**src/rtl/mips_alu_pkg.sv**
```systemverilog
// Shared ALU definitions for the MIPS datapath: operation codes and the flag
// bundle layout {carry, ovf, zero} reused by later ALU blocks.
package mips_alu_pkg;

  typedef enum logic {
    OP_ADD = 1'b0,
    OP_SUB = 1'b1
  } alu_op_e;

  typedef struct packed {
    logic carry;
    logic ovf;
    logic zero;
  } alu_flags_t;

endpackage

```
**src/rtl/add_pipe_seg.sv**
```systemverilog
// One carry-chain segment: SEG-bit add with carry in/out, result registered
// when en is high. Also folds this slice into a running zero flag.
module add_pipe_seg #(
  parameter int SEG = 8
) (
  input  logic           clk,
  input  logic           rst,
  input  logic           en,
  input  logic [SEG-1:0] a,
  input  logic [SEG-1:0] b,
  input  logic           cin,
  input  logic           zin,
  output logic [SEG-1:0] sum,
  output logic           cout,
  output logic           zout
);

  logic [SEG:0] s;

  always_comb begin
    s = {1'b0, a} + {1'b0, b} + {{SEG{1'b0}}, cin};
  end

  always_ff @(posedge clk) begin
    if (rst) begin
      sum  <= '0;
      cout <= 1'b0;
      zout <= 1'b0;
    end else if (en) begin
      sum  <= s[SEG-1:0];
      cout <= s[SEG];
      zout <= zin & ~|s[SEG-1:0];
    end
  end

endmodule

```
**src/rtl/add_sub_pipe.sv**
```systemverilog
// Pipelined ADD/SUB: carry chain split into STAGES registered segments, with
// carry/overflow/zero flags and a pass-through tag; valid/ready on both sides.
module add_sub_pipe
  import mips_alu_pkg::*;
#(
  parameter int WIDTH  = 32,
  parameter int STAGES = 4,
  parameter int TAG_W  = 5
) (
  input  logic             clk,
  input  logic             rst,
  input  logic             in_valid,
  output logic             in_ready,
  input  logic             in_op,
  input  logic [WIDTH-1:0] in_a,
  input  logic [WIDTH-1:0] in_b,
  input  logic [TAG_W-1:0] in_tag,
  output logic             out_valid,
  input  logic             out_ready,
  output logic [WIDTH-1:0] out_res,
  output logic             out_carry,
  output logic             out_ovf,
  output logic             out_zero,
  output logic [TAG_W-1:0] out_tag
);

  localparam int NSTG = (STAGES < 1) ? 1 : STAGES;
  localparam int SEG  = WIDTH / NSTG;
  localparam int LAST = NSTG - 1;

  if (STAGES < 1 || (WIDTH % NSTG) != 0) begin : g_bad_cfg
    $error("add_sub_pipe: WIDTH (%0d) must be a multiple of STAGES (%0d), STAGES >= 1",
           WIDTH, STAGES);
  end

  logic             adv;
  logic [WIDTH-1:0] bx;
  logic             a_msb;
  logic             b_msb;
  alu_flags_t       flags;

  assign adv      = !out_valid || out_ready;
  assign in_ready = adv;
  assign bx       = (in_op == OP_SUB) ? ~in_b : in_b;

  for (genvar k = 0; k < NSTG; k++) begin : stg
    // Operand bits not yet summed shrink by SEG per stage; the low SEG feed this segment.
    localparam int SRC = WIDTH - k * SEG;

    logic [SRC-1:0]        src_a;
    logic [SRC-1:0]        src_b;
    logic                  vin;
    logic                  cin;
    logic                  zin;
    logic                  ld;
    logic [TAG_W-1:0]      tag_in;
    logic [SEG-1:0]        sum;
    logic                  cout;
    logic                  zout;
    logic                  v;
    logic [TAG_W-1:0]      tag;
    logic [(k+1)*SEG-1:0]  res;

    if (k == 0) begin : g_head
      assign src_a  = in_a;
      assign src_b  = bx;
      assign cin    = in_op;
      assign zin    = 1'b1;
      assign vin    = in_valid;
      assign tag_in = in_tag;
      assign res    = sum;
    end else begin : g_tail
      logic [k*SEG-1:0] lo;

      assign src_a  = stg[k-1].g_rem.a_rem;
      assign src_b  = stg[k-1].g_rem.b_rem;
      assign cin    = stg[k-1].cout;
      assign zin    = stg[k-1].zout;
      assign vin    = stg[k-1].v;
      assign tag_in = stg[k-1].tag;
      assign res    = {sum, lo};

      always_ff @(posedge clk) begin
        if (rst) begin
          lo <= '0;
        end else if (ld) begin
          lo <= stg[k-1].res;
        end
      end
    end

    // Bubbles move the valid bit only, so outputs keep the last real result.
    assign ld = adv && vin;

    add_pipe_seg #(.SEG(SEG)) u_seg (
      .clk  (clk),
      .rst  (rst),
      .en   (ld),
      .a    (src_a[SEG-1:0]),
      .b    (src_b[SEG-1:0]),
      .cin  (cin),
      .zin  (zin),
      .sum  (sum),
      .cout (cout),
      .zout (zout)
    );

    always_ff @(posedge clk) begin
      if (rst) begin
        v   <= 1'b0;
        tag <= '0;
      end else begin
        if (adv) v   <= vin;
        if (ld)  tag <= tag_in;
      end
    end

    if (k < LAST) begin : g_rem
      logic [SRC-SEG-1:0] a_rem;
      logic [SRC-SEG-1:0] b_rem;

      always_ff @(posedge clk) begin
        if (ld) begin
          a_rem <= src_a[SRC-1:SEG];
          b_rem <= src_b[SRC-1:SEG];
        end
      end
    end
  end

  always_ff @(posedge clk) begin
    if (rst) begin
      a_msb <= 1'b0;
      b_msb <= 1'b0;
    end else if (stg[LAST].ld) begin
      a_msb <= stg[LAST].src_a[SEG-1];
      b_msb <= stg[LAST].src_b[SEG-1];
    end
  end

  always_comb begin
    flags       = '0;
    flags.carry = stg[LAST].cout;
    flags.zero  = stg[LAST].zout;
    flags.ovf   = (a_msb == b_msb) && (out_res[WIDTH-1] != a_msb);
  end

  assign out_valid = stg[LAST].v;
  assign out_res   = stg[LAST].res;
  assign out_tag   = stg[LAST].tag;
  assign out_carry = flags.carry;
  assign out_ovf   = flags.ovf;
  assign out_zero  = flags.zero;

endmodule

```
**config.mk**
```make
export PLATFORM = asap7
export DESIGN_NAME = add_sub_pipe
export DESIGN_NICKNAME = d
export VERILOG_FILES = /design/src/rtl/mips_alu_pkg.sv /design/src/rtl/add_pipe_seg.sv /design/src/rtl/add_sub_pipe.sv
export SDC_FILE = /design/constraint.sdc
export NUM_CORES = 1
export LEC_CHECK = 0
export ABC_AREA = 1
export BUFFER_PORTS_ARGS = -buffer_cell BUFx3_ASAP7_75t_R
export CAP_MARGIN = 20
export CORE_MARGIN = 1
export CORE_UTILIZATION = 40
export CORNER = BC
export DETAILED_ROUTE_END_ITERATION = 12
export PLACE_DENSITY = 0.71
export SLEW_MARGIN = 20
export SYNTH_ARGS = -nofsm -noshare
export SYNTH_HDL_FRONTEND = slang
export SYNTH_SLANG_ARGS = --single-unit
```
**constraint.sdc**
```tcl
# times in ps, capacitances in fF
create_clock -name clk -period 750 [get_ports clk]
set_input_delay 75 -clock clk [delete_from_list [all_inputs] [get_ports clk]]
set_output_delay 75 -clock clk [all_outputs]
set_load 3 [all_outputs]
```
==> key figures, run 1 <==
Die
  • Core area: about 340 um^2
  • FP Rows: just under 70
  • Die Area: 423.6 um^2
  • IO Pins: around 120
  • Starting density of the core: about two fifths
  • DIE WIDTH: between 20 and 25 um
  • Die Span Y: 20.58 um

Global route
  • Gr ovfl total: 0
  • First-pass GRT wire length: about 3800 um
  • Pin count of the biggest net entering global routing: 85
  • Vias in the first global route: between 7000 and 8000
  • GRT Total Usage: around 6.5%

Timing
  • Setup Viol. Count Final: 0
  • Clock skew: around 4.8 ps
  • Setup TNS: 0 ps
  • Minimum clock period: between 300 and 400 ps
  • Hold slack: 16.78 ps
  • Fmax: roughly 2.7 GHz
  • Post-route setup slack: 382.5 ps
  • Unrepaired setup endpoints after global routing: false
  • Fin crit share: 49.00%
  • Slew @ Worst Pin: roughly 280 ps
  • Final Hold Fails: 0
  • Slew Limit Fails: 0
  • Slew margin rel.: between 10% and 20%

Finish
  • Fill count: between 1500 and 2000
  • Antenna cells: 0
  • Fin util: ~45%
  • Share of layout cells above drive strength 1: around a quarter
  • Commonest cells after routing, fill and taps aside: DFFHQNx1, AO21x1, INVx1, BUFx3, NOR2x1
  • Layout Cells excl Fill: between 1000 and 1500
  • Final #Nets: 1213
  • Most common cell after layout, fill and taps aside: DFFHQNx1
  • P&R area growth vs syn: 12.02%

Clocking
  • CTS tree: built
  • Setup bufs post-CTS: 0
  • Clock sink total: 210
  • Worst-skew pair later-pin latency: between 70 and 80 ps
  • Deepest clock path buffer count: 3
  • CTS hold repair buffers: 0
  • Cts bufs inserted: 25
  • Clock slew at reported path FFs: 12 ps
  • PostCTS Resize Cnt: 0
  • H-Tree Level Count: 1
  • CTS Root Cell: BUFx4

Routing
  • Total number of vias: 8213
  • Vias per cell: between 6 and 7
  • Total Wirelength: 2279 um
  • Initial drt markers: 241
  • Post-route ant nets: 0
  • DR WL/cell: 1.779 um
  • Detailed Routing Iterations Pass 1: 4
  • Post-route DRC: 0

Synthesis
  • Syn Nets: ~1100
  • Register bit count reported by yosys: 210
  • Syn avg cell area: approximately 0.13 um^2
  • Largest family of logic cells by synthesized area: compound AO/OA/AOI/OAI gates
  • Synth cell types: 30
  • Yosys warning count: 1
  • Sequential area share after synthesis: between 40 and 50%
  • Main area contributors after synthesis: DFFHQNx1, AO21x1, AOI21x1, NOR2x1, XOR2x2
  • Compound-Gate Fraction of Synth Area: a little over a quarter
  • XOR/XNOR Fraction of Synth Area: under 10%
  • Yosys top cell area share: between 40% and 50%
  • Adder-Cell Fraction of Synth Area: 1.626%
  • Post-synth top area cell: DFFHQNx1
  • Simple-gate portion of the synthesized area: 13.14%
  • Mapped Area: approximately 140 um^2
  • Syn Inst Count: roughly 1000

Worst setup path
  • CP Data Required Time: 806 ps
  • WP data arrival: around 420 ps
  • Critical path type: reg2reg
  • Critical path's top delay family: buffers and inverters
  • CP cell instances: NOR2x1 > NOR2x1 > INVx2 > AO21x1 > AOI21x1
  • Worst path most repeated cell: NOR2x1
  • CP max stage delay: 127 ps
  • Crit path max-delay cell type: INVx2
  • Crit path buf inv count: 1
  • CP Max Fanout: 65
  • CP Launch Type: flop
  • CP endpoint kind: flop

Pwr
  • PD cells: 7498 nW/um^2
  • Max rail drop VDD: approximately 1.8 mV
  • Static Leak: about 93 nW

Placement
  • Post-DP HPWL: roughly 1700 um
  • Pre-CTS WS: approximately 280 ps
  • GPL Wtd Cong: 0.5454
  • I/O Buffers: approximately 120
  • DP Cell Count: around 1200

Outcome
  • Outcome: finished, final reports clean

Run
  • Number of max-cap violations: 0

Hold path
  • Worst Hold Class: in2reg
[synth_stat cells, drive strengths merged]
master  number
AND4         2
AO22         1
XNOR2        8
INV        137
AND3        18
OAI21       26
AND2        16
AOI211       1
DFFHQN     210
OA211       11
AOI21       89
OR3          1
OR2          8
OA21        43
OR5          1
XOR2        51
BUF         60
NAND3        3
NOR2       112
FA          11
AO21       193
NAND2       40
[flip-flops by register name (all words and copies together) (netlist names)]
register         count
stg.g_rem.a_rem     48
stg.g_rem.b_rem     48
stg.g_tail.lo       48
stg.u_seg.sum       32
stg.tag             15
out_tag              5
stg.u_seg.cout       4
stg.u_seg.zout       4
stg.v                3
a_msb                1
b_msb                1
out_valid            1
[final cells by class]
type	count	area [um^2]	share of cell area, %
multi-input cells	635	66.25	42.82
flip-flops and latches	210	61.24	39.58
repair buffers	119	10.67	6.898
clock buffers	42	6.342	4.099
inverters	137	6.065	3.920
well taps	136	3.966	2.563
clock inverters	2	0.1895	0.1225
[where the power goes]
group | internal, mW | switching (mW)
Combinational | 0.141 | 0.133
Sequential | 0.488 | 0.0351
Clock | 0.212 | 0.152
[final timing paths]
check                                         start                    end  cells after the start  slack (ps)
worst max-delay path                      out_valid    stg[2].u_seg.sum[4]                      5         383
worst min-delay path                       in_a[12]  stg[0].g_rem.a_rem[4]                      2          17
worst max register to register            out_valid    stg[2].u_seg.sum[4]                      5         383
worst min register to register  stg[0].u_seg.sum[4]    stg[1].g_tail.lo[4]                      1          34
[metal layers]
metal  track usage [%]  share of wire [%]  vias to the layer above  wire [um]
M1                   -                  -                     3492          -
M2               17.14                 46                     4351       1059
M3               11.27                 42                      292        951
M4               1.885                7.7                       78        175
M5               1.841                4.0                        0         92
M6                   0                  0                        0          0
M7                   0                  0                        -          0
[stage by stage]
| stage | power, mW | cell area [um^2] |
|---|---|---|
| 2_1_floorplan | 0.7685 | 138.1 |
| 3_3_place_gp | 0.8063 | 147.8 |
| 3_5_place_dp | 0.8081 | 147.8 |
| 4_1_cts | 1.163 | 154.3 |
| 5_1_grt | 1.193 | 154.7 |
| 6_report | 1.160 | 154.7 |
[cells by family after synthesis]
group | Yosys count
simple gates | 201
xor+xnor | 59
flops | 210
buf+inv | 197
fa+ha+maj | 11
compound gates | 364
(Power assumes the default switching activity.)
==> run 2: changes to the inputs <==
- ABC_AREA: 1 -> 0
- PLACE_DENSITY: 0.71 -> 0.73
- clock period: 750 -> 330 ps (I/O delays scaled with it)
==> key figures, run 2 <==
Die
  • FP Rows: 68
  • IO Pins: 116
  • Core area: ~340 um^2
  • Die Area: 422.0 um^2
  • Starting density of the core: ~40%
  • DIE WIDTH: a little over 20 um
  • Die Span Y: 20.54 um

Routing
  • Total Wirelength: about 2300 um
  • Post-route DRC: 0
  • Post-route ant nets: 0
  • DR WL/cell: about 1.7 um
  • Vias per cell: around 6.3
  • Initial drt markers: 187
  • Total number of vias: around 8500
  • Detailed Routing Iterations Pass 1: 6

Synthesis
  • Post-synth top flop: DFFHQNx1
  • Yosys warning count: 1
  • Mapped Area: around 140 um^2
  • Syn avg cell area: ~0.14 um^2
  • Post-synth top area cell: DFFHQNx1
  • Sequential area share after synthesis: between 40 and 50%
  • Yosys top cell area share: ~45%
  • Top-count cell post-synth: DFFHQNx1
  • Fraction of registers with async set/reset: 0%
  • Synth cell count leaders: DFFHQNx1, NAND2x1, INVx1
  • Main area contributors after synthesis: DFFHQNx1, NAND2x1, OA211x2, XOR2x2, AOI21x1
  • Synth cell types: 35
  • Syn Nets: ~1100
  • Register bit count reported by yosys: 210
  • Syn Inst Count: 982

Worst setup path
  • CP cell instances: INVx2 > FAx1 > INVx1 > FAx1 > INVx1 > FAx1 > MAJx2 > MAJx2 > MAJx2 > MAJx2 > FAx1 > INVx1 > AND4x1 > AND4x1 > AND4x1 > AO21x1
  • Crit path buf inv count: 4
  • Critical path's top delay family: adder cells
  • CP endpoint kind: flop
  • CP Launch Type: flop
  • CP Max Fanout: 2
  • Critical path type: reg2reg
  • CP max stage delay: 38 ps
  • Crit path max-delay cell type: DFFHQNx1
  • CP Data Required Time: slightly below 400 ps
  • WP data arrival: between 400 and 500 ps

Pwr
  • Static Leak: 107.7 nW
  • Psw: just under 0.7 mW
  • Switching portion of total power: a little over a quarter
  • Max rail drop VDD: 3.860 mV
  • PD cells: around 16000 nW/um^2
  • Clock power share: between 30% and 40%
  • Comb pwr share: 24.1%
  • Internal power: roughly 1.9 mW
  • Flop pwr share: between 40% and 50%

Global route
  • First-pass GRT wire length: 3777 um
  • Pin count of the biggest net entering global routing: 56
  • GRT Total Usage: 6.541%
  • Gr ovfl total: 0
  • Vias in the first global route: between 8000 and 9000

Timing
  • Hold slack: 4.997 ps
  • Clock skew: 5.473 ps
  • Setup Viol. Count Final: 1
  • Fmax: 2.865 GHz
  • Slew Limit Fails: 0
  • Unrepaired setup endpoints after global routing: true
  • Minimum clock period: roughly 350 ps
  • Post-route setup slack: -18.98 ps
  • Slew margin rel.: 53.43%
  • Fin crit share: 105.8%
  • Slew @ Worst Pin: between 100 and 150 ps
  • Final Hold Fails: 0

Placement
  • GPL Wtd Cong: about 0.53
  • Post-DP HPWL: about 1700 um
  • Placed inst area: about 150 um^2
  • I/O Buffers: between 100 and 150

Clocking
  • Cts bufs inserted: 24
  • CTS tree: built
  • Deepest clock path buffer count: 3
  • CTS Root Cell: BUFx4
  • Clock slew at reported path FFs: 12 ps
  • Clock sink total: between 200 and 250
  • H-Tree Level Count: 1
  • Worst-skew pair later-pin latency: roughly 70 ps

Finish
  • Fin area: approximately 160 um^2
  • Most common cell after layout, fill and taps aside: DFFHQNx1
  • Final #Nets: 1278
  • P&R area growth vs syn: 18.89%
  • Share of layout cells above drive strength 1: between 40% and 50%
  • Commonest cells after routing, fill and taps aside: DFFHQNx1, NAND2x1, BUFx3, BUFx2, INVx1
  • Antenna cells: 0
  • Largest registers: stg.g_rem.a_rem x48, stg.g_rem.b_rem x48, stg.g_tail.lo x48
  • Fill count: ~1600

Outcome
  • Failing checks: setup timing
  • Outcome: finished, violations left

Run
  • Number of max-cap violations: 0

Hold path
  • Worst Hold Class: in2reg
-- run 2: cell types whose count changed in the layout (fill, tap and decap cells not counted), sizes merged, moves of 31 or more --
cell,previous run,this run
BUF,161,284
OA211,11,96
AOI21,89,43
MAJ,0,31
NOR2,112,33
AO21,193,37
AND2,16,48
NAND2,40,129
-- run 2: what timing repair did --
action                                  4_1_cts  5_1_grt
hold buffers                                111        2
pin swaps                                     2        1
endpoints found under the setup margin        1        1
hold endpoints to repair                     70        3
setup buffers                                 1        0
resized for setup                             1        0
-- run 2: layout make-up --
class	instances	area (um^2)	area share, %
clock buffers	41	6.065	3.709
clock inverters	2	0.2187	0.1337
inverters	114	5.045	3.085
multi-input cells	600	67.10	41.03
flip-flops and latches	210	61.24	37.45
well taps	136	3.966	2.425
repair buffers	243	19.90	12.17
-- run 2: worst register-to-register path: cells and delay by family, from the launching register on --
family | cells | stage delay [ps]
adder cells (fa/ha/maj) | 8 | 177
AND/OR/NAND/NOR | 3 | 65
buffers and inverters | 4 | 48
flip-flops | 1 | 38
AO/OA/AOI/OAI | 1 | 12
-- run 2: power by group through the flow --
stage | clock (mW) | sequential [mW] | combinational, mW
finish | 0.797 | 1.20 | 0.635
global route | 0.836 | 1.21 | 0.664
CTS | 0.807 | 1.20 | 0.635
detailed placement | 0 | 1.23 | 0.598
global placement | 0 | 1.23 | 0.593
floorplan | 0 | 1.22 | 0.517
-- run 2: metrics by stage --
stage          utilization (%)  setup WS, ps  instances  total power, mW  TNS [ps]
2_1_floorplan                -        -15.64        982            1.734    -15.64
3_3_place_gp             43.92        -20.26       1189            1.820    -20.26
3_5_place_dp             43.92        -25.03       1189            1.826    -25.03
4_1_cts                  48.19        -21.02       1344            2.642    -21.02
5_1_grt                  48.23        -33.89       1346            2.705    -33.89
6_report                 48.23        -18.98       1346            2.630    -18.98
-- run 2: kinds of logic (layout without fill, tap and decap cells) --
group	Yosys count	in the layout	synth area share [%]
simple gates	244	244	15.74
compound gates	243	243	20.06
flops	210	210	44.52
buf+inv	172	400	6.784
xor+xnor	71	71	8.310
fa+ha+maj	42	42	4.590
-- run 2: path summary, 6_finish.rpt --
| path | from | endpoint | slack (ps) | depth (start not counted) |
|---|---|---|---|---|
| setup / recovery | stg[0].g_rem.a_rem[0] | stg[1].u_seg.zout | -19 | 16 |
| hold reg to reg | stg[1].g_rem.a_rem[11] | stg[1].g_rem.a_rem[11] | 36 | 1 |
| setup reg to reg | stg[0].g_rem.a_rem[0] | stg[1].u_seg.zout | -19 | 16 |
| hold / removal | in_b[31] | stg[0].g_rem.b_rem[23] | 5 | 4 |
-- run 2: routing by layer --
metal  GRT usage (%)  wire length (um)  up-vias
M6                 0                 0        0
M7                 0                 0        -
M1                 -                 -     3622
M3             11.91               999      311
M2             16.71              1057     4465
M5             1.983                89        2
M4             1.466               130       88
==> run 3: changes to the inputs <==
- REMOVE_ABC_BUFFERS: default -> 1
- TNS_END_PERCENT: default -> 20
==> key figures, run 3 (synthesis results as in run 2) <==
Outcome
  • Outcome: finished, violations left
  • Failing checks: setup timing

Worst setup path
  • Reg-to-Reg Start: stg[0].g_rem.a_rem[0]
  • Reg-to-reg setup timing slack: -22 ps
  • CP max stage delay: about 38 ps
  • CP Max Fanout: 2
  • CP Launch Type: flop
  • WP data arrival: 412 ps
  • CP Data Required Time: around 390 ps
  • Critical path type: reg2reg
  • Worst Reg-to-Reg Cells: 16
  • CP cell instances: INVx2 > FAx1 > INVx1 > FAx1 > INVx1 > FAx1 > MAJx2 > MAJx2 > MAJx2 > MAJx2 > FAx1 > INVx1 > AND4x1 > AND4x1 > AND4x1 > AO21x1
  • RR Endpoint: stg[1].u_seg.zout
  • Critical path's top delay family: adder cells
  • CP endpoint kind: flop
  • Crit path max-delay cell type: FAx1
  • Crit path buf inv count: 4

Hold path
  • Worst Hold Endpoint: stg[0].g_rem.b_rem[1]
  • Worst Hold Class: in2reg
  • Hold_sp: in_b[9]
  • Hold path depth: 5

Run
  • Number of max-cap violations: 0

Pwr
  • Comb pwr share: a little under a quarter
  • Internal power: between 2 and 2.5 mW
  • Switching portion of total power: 25.86%
  • Total Power: roughly 2.7 mW
  • Clock power share: 32.1%
  • Psw: approximately 0.70 mW
  • PD cells: 16330 nW/um^2
  • Static Leak: ~110 nW
  • Flop pwr share: between 40% and 50%
  • Max rail drop VDD: 3.932 mV

Timing
  • Slew Limit Fails: 0
  • Setup Viol. Count Final: 1
  • Fin crit share: 106.6%
  • Fmax: approximately 2.8 GHz
  • Unrepaired setup endpoints after global routing: true
  • Slew margin rel.: between 50% and 60%
  • Post-route setup slack: -21.70 ps
  • Clock skew: 5.567 ps
  • Slew @ Worst Pin: around 160 ps
  • Minimum clock period: between 300 and 400 ps
  • Final Hold Fails: 0

Placement
  • Placed inst area: around 150 um^2
  • I/O Buffers: roughly 120
  • DP Cell Count: approximately 1200
  • Post-DP HPWL: roughly 1600 um
  • GPL Wtd Cong: around 0.53

Global route
  • Vias in the first global route: between 8000 and 9000
  • Pin count of the biggest net entering global routing: 74
  • GRT Total Usage: about 6.8%
  • First-pass GRT wire length: 3858 um
  • Gr ovfl total: 0

Die
  • DIE WIDTH: 20.54 um
  • Die Area: 422.0 um^2
  • Starting density of the core: slightly above 40%
  • Die Span Y: 20.54 um
  • Core area: ~340 um^2
  • IO Pins: 116
  • FP Rows: 68

Clocking
  • Clock sink total: 210
  • Cts bufs inserted: 24
  • Clock slew at reported path FFs: between 10 and 15 ps
  • Deepest clock path buffer count: 3
  • CTS tree: built
  • Worst-skew pair later-pin latency: roughly 71 ps
  • H-Tree Level Count: 1
  • CTS Root Cell: BUFx4

Finish
  • Layout Cells excl Fill: ~1400
  • Fin area: ~170 um^2
  • Most common cell after layout, fill and taps aside: DFFHQNx1
  • Commonest cells after routing, fill and taps aside: DFFHQNx1, BUFx2, BUFx3, NAND2x1, INVx1
  • P&R area growth vs syn: 20.34%
  • Antenna cells: 0
  • Largest registers: stg.g_rem.a_rem x48, stg.g_rem.b_rem x48, stg.g_tail.lo x48
  • Final #Nets: ~1300
  • Fin util: 48.82%
  • Share of layout cells above drive strength 1: 49.72%

Routing
  • Detailed Routing Iterations Pass 1: 4
  • Vias per cell: between 6 and 7
  • Initial drt markers: 180
  • Total Wirelength: roughly 2400 um
  • Post-route ant nets: 0
  • Post-route DRC: 0
  • DR WL/cell: between 1.5 and 2 um
  • Total number of vias: a little under 9000
[run 3: per-stage QoR]
step	setup WS, ps	TNS, ps	hold slack (ps)
global placement	-19.16	-19.16	35.51
CTS	-21.75	-21.75	0.1439
global route	-32.29	-32.29	0.06396
finish	-21.70	-21.70	4.370
floorplan	-16.23	-21.71	27.73
detailed placement	-26.09	-26.09	35.92
[run 3: worst min-delay path, stage by stage]
cell and delay [ps]:
BUFx2 10, BUFx3 11, XNOR2x2 15, NAND2x1 5
OA21x2 11
[run 3: final cells by class]
type	count	area [um^2]
sequential	210	61.24
multi-input combinational	600	67.16
fill	1627	173.5
timing repair buffer	261	21.21
clock buffer	43	6.823
inverter	114	5.059
tap	136	3.966
clock inverter	1	0.07290
[run 3: worst max path at each step]
stage / endpoint / startpoint / cells after the start
6_report: stg[1].u_seg.zout / stg[0].g_rem.a_rem[0] / 16
5_1_grt: stg[1].u_seg.zout / stg[0].g_rem.a_rem[0] / 16
4_1_cts: stg[1].u_seg.zout / stg[0].g_rem.a_rem[0] / 16
3_5_place_dp: stg[1].u_seg.zout / stg[0].g_rem.a_rem[0] / 16
3_3_place_gp: stg[1].u_seg.zout / stg[0].g_rem.a_rem[0] / 16
2_1_floorplan: stg[1].u_seg.zout / stg[0].g_rem.a_rem[0] / 16
[run 3: repair_timing]
| action | in CTS | in global routing |
|---|---|---|
| resized for setup | 2 | 0 |
| hold endpoints to repair | 66 | 12 |
| hold buffers | 115 | 12 |
| pin swaps | 0 | 1 |
| setup endpoints to repair | 1 | 1 |
| setup buffers | 0 | 1 |
[run 3: layer usage]
layer  wire (um)  up-vias  track usage (%)  share of wire [%]
M1             -     3660                -                  -
M2           971     4680            15.33                 41
M3          1154      277            13.88                 49
M4           138      106            1.548                5.8
M5           105        2            2.183                4.4
M6             0        0                0                  0
M7             0        -                0                  0
[run 3: power groups by stage]
stage	Combinational, mW	Clock, mW	Sequential (mW)
after floorplan	0.512	0	1.22
after global placement	0.593	0	1.22
after detailed placement	0.597	0	1.23
after CTS	0.635	0.877	1.20
after global routing	0.667	0.908	1.20
final	0.639	0.867	1.20
